## config.mk

```make
export PLATFORM = asap7
export DESIGN_NAME = lake_config_sequencer
export DESIGN_NICKNAME = d
export VERILOG_FILES = /design/src/rtl/lake_config_sequencer.sv
export SDC_FILE = /design/constraint.sdc
export NUM_CORES = 2
export LEC_CHECK = 0
export ABC_AREA = 1
export BUFFER_PORTS_ARGS = -buffer_cell BUFx2_ASAP7_75t_R
export CORE_MARGIN = 1
export CORE_UTILIZATION = 59
export CORNER = TC
export DETAILED_ROUTE_END_ITERATION = 7
export PLACE_DENSITY_LB_ADDON = 0.12
export SLEW_MARGIN = 40
export SYNTH_ARGS = -nofsm -noshare
export SYNTH_HDL_FRONTEND = slang
export SYNTH_SLANG_ARGS = --single-unit
```

## constraint.sdc

```tcl
# times in ps, capacitances in fF
create_clock -name clk -period 460 [get_ports clk]
set_input_delay 92 -clock clk [delete_from_list [all_inputs] [get_ports clk]]
set_output_delay 92 -clock clk [all_outputs]
set_load 1 [all_outputs]
```

## src/rtl/lake_config_sequencer.sv

```systemverilog
// Configuration and run sequencer for a lakespec memory instance.
// Config words land in a shadow register and are committed atomically to
// config_memory. A commit then drives the flush/stall bring-up and counts
// run cycles up to a programmed limit.
module lake_config_sequencer #(
    parameter int CONFIG_MEMORY_SIZE = 512,
    parameter int CFG_WIDTH          = 32,
    parameter int FLUSH_CYCLES       = 4,
    localparam int NUM_WORDS = (CONFIG_MEMORY_SIZE + CFG_WIDTH - 1) / CFG_WIDTH
) (
    input  logic                          clk,
    input  logic                          rst,
    input  logic                          config_write,
    input  logic                          config_read,
    input  logic [31:0]                   config_addr,
    input  logic [CFG_WIDTH-1:0]          config_data,
    output logic [CFG_WIDTH-1:0]          config_rdata,
    output logic                          config_rvalid,
    input  logic                          commit,
    input  logic                          abort,
    input  logic [31:0]                   run_cycles,
    output logic [CONFIG_MEMORY_SIZE-1:0] config_memory,
    output logic                          flush,
    output logic                          stall,
    output logic                          done,
    output logic                          err,
    output logic [63:0]                   cycle_count
);

    localparam int SHADOW_W  = NUM_WORDS * CFG_WIDTH;
    localparam int LAST_BITS = CONFIG_MEMORY_SIZE - CFG_WIDTH * (NUM_WORDS - 1);
    // Bits of the last word that exist in config_memory; the rest stay 0
    // in the shadow so reads of dropped bits return 0.
    localparam logic [CFG_WIDTH-1:0] LAST_MASK = {CFG_WIDTH{1'b1}} >> (CFG_WIDTH - LAST_BITS);
    localparam int FCW = (FLUSH_CYCLES > 1) ? $clog2(FLUSH_CYCLES) : 1;
    localparam logic [FCW-1:0] FLUSH_LAST = FCW'(FLUSH_CYCLES - 1);

    typedef enum logic [1:0] {IDLE, FLUSH, RUN, DONE} state_t;

    state_t                          state, state_next;
    logic [SHADOW_W-1:0]             shadow, shadow_next;
    logic [CONFIG_MEMORY_SIZE-1:0]   config_memory_next;
    logic                            flush_next, stall_next, done_next, err_next;
    logic [63:0]                     cycle_count_next;
    logic [CFG_WIDTH-1:0]            config_rdata_next;
    logic                            config_rvalid_next;
    logic [FCW-1:0]                  flush_cnt, flush_cnt_next;
    logic [31:0]                     run_limit, run_limit_next;
    logic                            write_allowed, addr_in_range;

    // Next-state, shadow update, read path and error tracking.
    always_comb begin
        state_next         = state;
        shadow_next        = shadow;
        config_memory_next = config_memory;
        flush_next         = flush;
        stall_next         = stall;
        done_next          = done;
        err_next           = err;
        cycle_count_next   = cycle_count;
        config_rdata_next  = config_rdata;
        config_rvalid_next = config_read;
        flush_cnt_next     = flush_cnt;
        run_limit_next     = run_limit;

        write_allowed = (state == IDLE) || (state == DONE);
        addr_in_range = config_addr < 32'(NUM_WORDS);

        for (int w = 0; w < NUM_WORDS; w++) begin
            if (config_write && write_allowed && config_addr == 32'(w)) begin
                shadow_next[w*CFG_WIDTH +: CFG_WIDTH] =
                    config_data & ((w == NUM_WORDS - 1) ? LAST_MASK : {CFG_WIDTH{1'b1}});
            end
        end

        if (config_read) begin
            config_rdata_next = '0;
            for (int w = 0; w < NUM_WORDS; w++) begin
                if (config_addr == 32'(w)) begin
                    config_rdata_next = shadow[w*CFG_WIDTH +: CFG_WIDTH];
                end
            end
        end

        case (state)
            IDLE, DONE: begin
                if (state == DONE && abort) begin
                    state_next = IDLE;
                    flush_next = 1'b0;
                    stall_next = 1'b1;
                    done_next  = 1'b0;
                end else if (commit) begin
                    config_memory_next = shadow_next[CONFIG_MEMORY_SIZE-1:0];
                    err_next           = 1'b0;
                    cycle_count_next   = '0;
                    done_next          = 1'b0;
                    flush_next         = 1'b1;
                    stall_next         = 1'b1;
                    flush_cnt_next     = '0;
                    run_limit_next     = run_cycles;
                    state_next         = FLUSH;
                end
            end
            FLUSH: begin
                if (abort) begin
                    state_next = IDLE;
                    flush_next = 1'b0;
                    stall_next = 1'b1;
                    done_next  = 1'b0;
                end else if (flush_cnt == FLUSH_LAST) begin
                    flush_next = 1'b0;
                    stall_next = 1'b0;
                    state_next = RUN;
                end else begin
                    flush_cnt_next = flush_cnt + 1'b1;
                end
            end
            RUN: begin
                if (abort) begin
                    state_next = IDLE;
                    flush_next = 1'b0;
                    stall_next = 1'b1;
                    done_next  = 1'b0;
                end else begin
                    cycle_count_next = cycle_count + 64'd1;
                    if (run_limit != 32'd0 && cycle_count + 64'd1 == {32'd0, run_limit}) begin
                        stall_next = 1'b1;
                        done_next  = 1'b1;
                        state_next = DONE;
                    end
                end
            end
            default: state_next = IDLE;
        endcase

        if ((config_write && (!write_allowed || !addr_in_range)) ||
            (config_read && !addr_in_range)) begin
            err_next = 1'b1;
        end
    end

    // State and output registers, all cleared by synchronous reset.
    always_ff @(posedge clk) begin
        if (rst) begin
            state         <= IDLE;
            shadow        <= '0;
            config_memory <= '0;
            flush         <= 1'b0;
            stall         <= 1'b1;
            done          <= 1'b0;
            err           <= 1'b0;
            cycle_count   <= '0;
            config_rdata  <= '0;
            config_rvalid <= 1'b0;
            flush_cnt     <= '0;
            run_limit     <= '0;
        end else begin
            state         <= state_next;
            shadow        <= shadow_next;
            config_memory <= config_memory_next;
            flush         <= flush_next;
            stall         <= stall_next;
            done          <= done_next;
            err           <= err_next;
            cycle_count   <= cycle_count_next;
            config_rdata  <= config_rdata_next;
            config_rvalid <= config_rvalid_next;
            flush_cnt     <= flush_cnt_next;
            run_limit     <= run_limit_next;
        end
    end

endmodule
```

== Word-level counts from Yosys, hierarchy flattened ==
Index checks and enable logic that the tools add are counted.

* Add/subtract/negate cells: 2
* Order comparisons: 1
* Equal/unequal tests: 31
* Muxes and demuxes: 66
* Bitwise gates (word level): 1
* Reduce and logical (&&, ||, !) cells: 41

{| class="wikitable"
|+ Operators with widths
! operator !! count
|-
| $mux 32 || 32
|-
| $eq 32x4->1 const B || 8
|-
| $mux 64 || 3
|-
| $eq 32x3->1 const B || 4
|-
| $pmux 64 s2 || 1
|-
| $add 64x1->64 const B || 1
|-
| $eq 32x2->1 const B || 2
|-
| $eq 64x32->1 || 1
|-
| $eq 32x1->1 const B || 1
|-
| $logic_not 32->1 || 1
|-
| $lt 32x5->1 const B || 1
|-
| $reduce_bool 32->1 || 1
|-
| $logic_and 1x1->1 || 21
|-
| $mux 2 || 10
|-
| $mux 1 || 15
|-
| $reduce_and 3->1 || 5
|-
| $ne 2x2->1 const B || 7
|-
| $ne 3x3->1 const B || 3
|-
| $pmux 1 s3 || 3
|-
| $reduce_bool 2->1 || 4
|-
| $eq 2x2->1 const B || 3
|-
| $pmux 2 s3 || 1
|-
| $reduce_and 5->1 || 1
|-
| $pmux 2 s2 || 1
|-
| other kinds (9) || 12
|}

* Register bits after elaboration: 1,161
* Input port bits: 102

== Depth between registers and ports, before layout ==
* Depth in word-level cells: 17
* Depth in mapped cells: 20
* Depth with buffers taken out: 19

== Least setup slack after synthesis ==
OpenSTA, ideal clock, no wires.

* Path type: reg2reg
* From: register cycle_count[3]
* To: register stall
* Data arrival time: 418.8 ps
* Setup slack: 20.8 ps
* Cell stages (with the launch flop): 18
* Path buffers: 1
* Clock period less this slack: 439.2 ps
* Cells stage by stage: DFFHQNx1 NOR2x1 NAND3x2 NOR2x2 NAND2x2 BUFx6f NOR3x1 XOR2x2 NOR2x1 NAND2x1 INVx1 NAND2x1 NOR2x1 NAND3x1 NOR2x1 AOI21x1 OAI21x1 NAND2x2

* Cells in the longest elaborated chain, start to end: 5

{| class="wikitable"
|+ RTL lines
! element !! line !! text
|-
| start, declared || 27 || <nowiki>output logic [63:0] cycle_count</nowiki>
|-
| start signal, assigned || 165 || <nowiki>cycle_count <= cycle_count_next;</nowiki>
|-
| $add 64x1->64 || 126 || <nowiki>if (run_limit != 32'd0 && cycle_count + 64'd1 == {32'd0, run_limit}) begin</nowiki>
|-
| $eq 64x32->1 || 126 ||
|-
| $logic_and 1x1->1 || 126 ||
|-
| $ne 3x3->1 (no source line) || n/a ||
|-
| $reduce_and 3->1 (no source line) || n/a ||
|-
| end signal, assigned || 162 || <nowiki>stall <= stall_next;</nowiki>
|-
| end, declared || 24 || <nowiki>output logic stall,</nowiki>
|}

No other way between the ends.
A chain may end at the register's enable or synchronous reset.

== Final worst setup path ==
* From: register state[0]
* To: register config_memory[460]

* Cells in the longest elaborated chain, start to end: 5

{| class="wikitable"
|+ RTL lines
! element !! line !! text
|-
| start, declared || 40 || <nowiki>state_t state, state_next;</nowiki>
|-
| start signal, assigned || 158 || <nowiki>state <= state_next;</nowiki>
|-
| $eq 2x2->1 / $logic_not 2->1 (equally long branches) || 66, 85, 87 ||
|-
| $logic_or 1x1->1 || 66 || <nowiki>write_allowed = (state == IDLE) || (state == DONE);</nowiki>
|-
| $logic_and 1x1->1 (2 in series) || 70 || <nowiki>if (config_write && write_allowed && config_addr == 32'(w)) begin</nowiki>
|-
| $mux 32 || 70 ||
|-
| end signal, assigned || 160 || <nowiki>config_memory <= config_memory_next;</nowiki>
|-
| end, declared || 22 || <nowiki>output logic [CONFIG_MEMORY_SIZE-1:0] config_memory,</nowiki>
|}

Several ways; a longest one is shown, not always the timed one.

==> impl_metrics.toml <==
[global_routing]
grt_usage_pct = 18.4
grt_overflow_total = 0
grt_pass1_vias = 52800
grt_pass1_wl_mm = 34.0
grt_max_degree = 91

[hold_path]
hp-class = "primary input to register"
holdPathStages = 3
hold_start = "run_cycles[8]"
min_to = "run_limit[8]"

[critical_path]
worstSetupPathType = "register to register"
critPathMaxFanout = 46
endpoint_kind = "register"
rr_endpoint = "config_memory[460]"
r2r-start = "state[0]"
crit_buf_inv = 4
critical_path.max_stage_delay_ps = 67
critical_path_arrival_ps = 540
cpMaxStageDelayCell = "DFFHQNx1"
r2r_setup_slack_ps = 13
crit_required_ps = 553
path_cells = "INVx1 -> NOR2x1 -> NOR2x2 -> AND2x2 -> BUFx6f -> BUFx10 -> BUFx24 -> AOI21x1"
cp-start-kind = "register"
reg2reg_depth = 8
critPathTopFamily = "buffers and inverters"

[clock_network]
cts_tree = "done"
clk_pin_slew_ps = 19
cts_made_buffers = 60
clock_latency_ps = 119
h-tree-depth = 2
clk_path_buf_depth = 3
cts_sinks = 1161
cts_root_buf = "BUFx8"

[timing]
setup_viol = 0
fmax_ghz = 2.24
relSlewSlack_pct = 37.5
worstMarginPinSlew_ps = 200
finalCriticalPeriod_ps = 447
slew_viol_final = 0
skew_ps = 14.5
holdWs_ps = 15.9
post-route-period-util_pct = 97.2
finalHoldViolations = 0

[synth]
synth.avg_cell_area_um2 = 0.122
ys_seq_area_share_pct = 41.9
netlist_area_um2 = 808
synth-main-ff-cell = "DFFHQNx1"
syn_inst = 6622
synthTopCellsByCount = "DFFHQNx1, INVx1, NOR2x1"
ys_ff_latch = 1161
synth_fp_nets = 6724
yosysWarnings = 1
yosysTopAreaCellShare_pct = 41.9
yosysTopAreaCell = "DFFHQNx1"
yosysMostFrequentCell = "DFFHQNx1"
yosys.cell_types.count = 36
async_flop_share_pct = 0
yosys-top-cells-area = "DFFHQNx1, NOR2x1, AO21x1"

[final_layout]
syn_to_final_growth_pct = 11.3
final_cell_area_um2 = 900
diodes = 0
fillers = 7478
multiInputGateArea_um2 = 386
nNetsFinal = 7336
regArea_um2 = 339
drive_gt1_share_pct = 20.4
post-route-util_pct = 66.3

[placement]
gp_congestion = 0.663
io_buffers = 714
place_area_um2 = 866
hpwl_mm = 18.4

[detailed_routing]
drc = 0
ant_nets = 0
vias = 60800
drt_iter0_markers = 1576
via_per_inst = 7.98
dr.pass1.iters = 4
wl_per_cell_um = 3.20
wl_mm = 24.4

[die]
die_w_um = 39.0
pin_count = 715
die-area_mm2 = 0.00152
rows = 136
core-area_mm2 = 0.00136
floorplan.initialDensity_pct = 59.6
die_h_um = 39.0

[run]
drv_cap = 0

[status]
status = "finished clean"

[pwr]
leakage_nw = 864
power_density_mw_per_mm2 = 10100
peakVddDrop_mv = 5.39
==> timing repair <==
item,4_1_cts,5_1_grt
setup buffers,1,10
setup endpoints to repair,2,10
gates resized for setup,1,8
hold endpoints to repair,32,0
pin swaps,1,12
hold buffers,32,0
==> report_power, final <==
group	total (mW)	leakage [nW]	internal (mW)	switching, mW
Sequential	4.15	257	3.83	0.324
Clock	2.27	41.2	1.17	1.10
Combinational	2.66	566	1.08	1.58
Total	9.08	864	6.08	3.00
==> cell usage in the layout, fill, tap and decap left out, types with 4 or more instances in the layout <==
cell type | Yosys | layout
AOI21x1 | 654 | 654
NOR2x2 | 11 | 16
BUFx6f | 4 | 101
BUFx8 | 0 | 6
OR3x1 | 10 | 10
NAND3x1 | 56 | 56
AND4x1 | 5 | 5
AO22x1 | 80 | 80
XOR2x2 | 34 | 34
AND3x1 | 58 | 58
OAI22x1 | 36 | 36
AO32x1 | 29 | 29
INVx1 | 1125 | 1121
BUFx10 | 0 | 31
AOI22x1 | 98 | 98
OA211x2 | 4 | 4
NAND2x1 | 315 | 313
DFFHQNx1 | 1161 | 1161
BUFx3 | 2 | 146
AND2x2 | 86 | 86
BUFx24 | 0 | 10
INVx2 | 4 | 6
INVx3 | 0 | 11
NAND3x2 | 4 | 4
AO21x1 | 981 | 981
OA21x2 | 189 | 189
BUFx4f | 0 | 8
OR4x1 | 14 | 14
BUFx16f | 0 | 56
OAI21x1 | 105 | 105
NOR2x1 | 1067 | 1062
NOR3x1 | 13 | 13
INVx6 | 0 | 5
NAND2x2 | 9 | 11
BUFx2 | 458 | 750
==> per-stage QoR <==
stage	TNS, ps	setup slack (ps)	total power [mW]	instances
after floorplan	0	20.8	6.04	6622
after CTS	0	2.47	9.02	7611
after detailed placement	-3546	-21.3	6.87	7465
final	0	12.7	9.08	7626
after global routing	-3.15	-1.97	9.28	7626
after global placement	-3216	-20.3	6.85	7465
==> flip-flops by register name, indices dropped and copies added, names as in the netlist <==
| signal | count |
|---|---|
| done | 1 |
| config_rdata | 32 |
| err | 1 |
| stall | 1 |
| flush_cnt | 2 |
| shadow | 512 |
| flush | 1 |
| state | 2 |
| config_memory | 512 |
| cycle_count | 64 |
| config_rvalid | 1 |
| run_limit | 32 |
==> kinds of logic (layout without fill, tap and decap cells) <==
| group | after synthesis | in the layout | share of synthesized area (%) |
|---|---|---|---|
| AO/OA/AOI/OAI | 2178 | 2178 | 28.2 |
| flip-flops | 1161 | 1161 | 41.9 |
| XOR/XNOR | 37 | 37 | 0.740 |
| buffers and inverters | 1594 | 2257 | 10.4 |
| AND/OR/NAND/NOR | 1652 | 1652 | 18.8 |
==> per-layer routing <==
| metal | part of all wire (%) | wire [µm] | global-route usage, % | vias to the layer above |
|---|---|---|---|---|
| M7 | 0.070 | 17 | 0.0944 | - |
| M3 | 48 | 11700 | 37.2 | 4763 |
| M1 | - | - | - | 22200 |
| M2 | 32 | 7920 | 40.6 | 33200 |
| M6 | 0.17 | 42 | 0 | 4 |
| M5 | 3.5 | 860 | 3.87 | 26 |
| M4 | 16 | 3870 | 8.50 | 670 |
==> worst register-to-register path: cells and delay by family, from the launching register on <==
kind | cells | stage delay [ps]
buffers and inverters | 4 | 195
and+or+nand+nor | 3 | 104
DFF | 1 | 67
AOI/OAI and AO/OA | 1 | 63
==> how the worst max path moves through the flow <==
stage / start / endpoint / slack (ps) / cells after the start
after floorplan: cycle_count[3] / stall / 21 / 17
after global placement: config_addr[17] / config_rdata[11] / -20 / 15
after detailed placement: config_addr[17] / config_rdata[11] / -21 / 15
after CTS: cycle_count[9] / state[1] / 2 / 17
after global routing: cycle_count[6] / done / -2 / 18
final: state[0] / config_memory[460] / 13 / 8
==> area by class of cell <==
class | count | area share (%)
Multi-Input combinational cell | 3867 | 42.9
Sequential cell | 1161 | 37.6
Timing Repair Buffer | 1015 | 9.77
Inverter | 1129 | 5.51
Clock buffer | 93 | 2.77
Tap cell | 341 | 1.11
Clock inverter | 20 | 0.288
No activity file was read; power rests on OpenSTA's default activity.
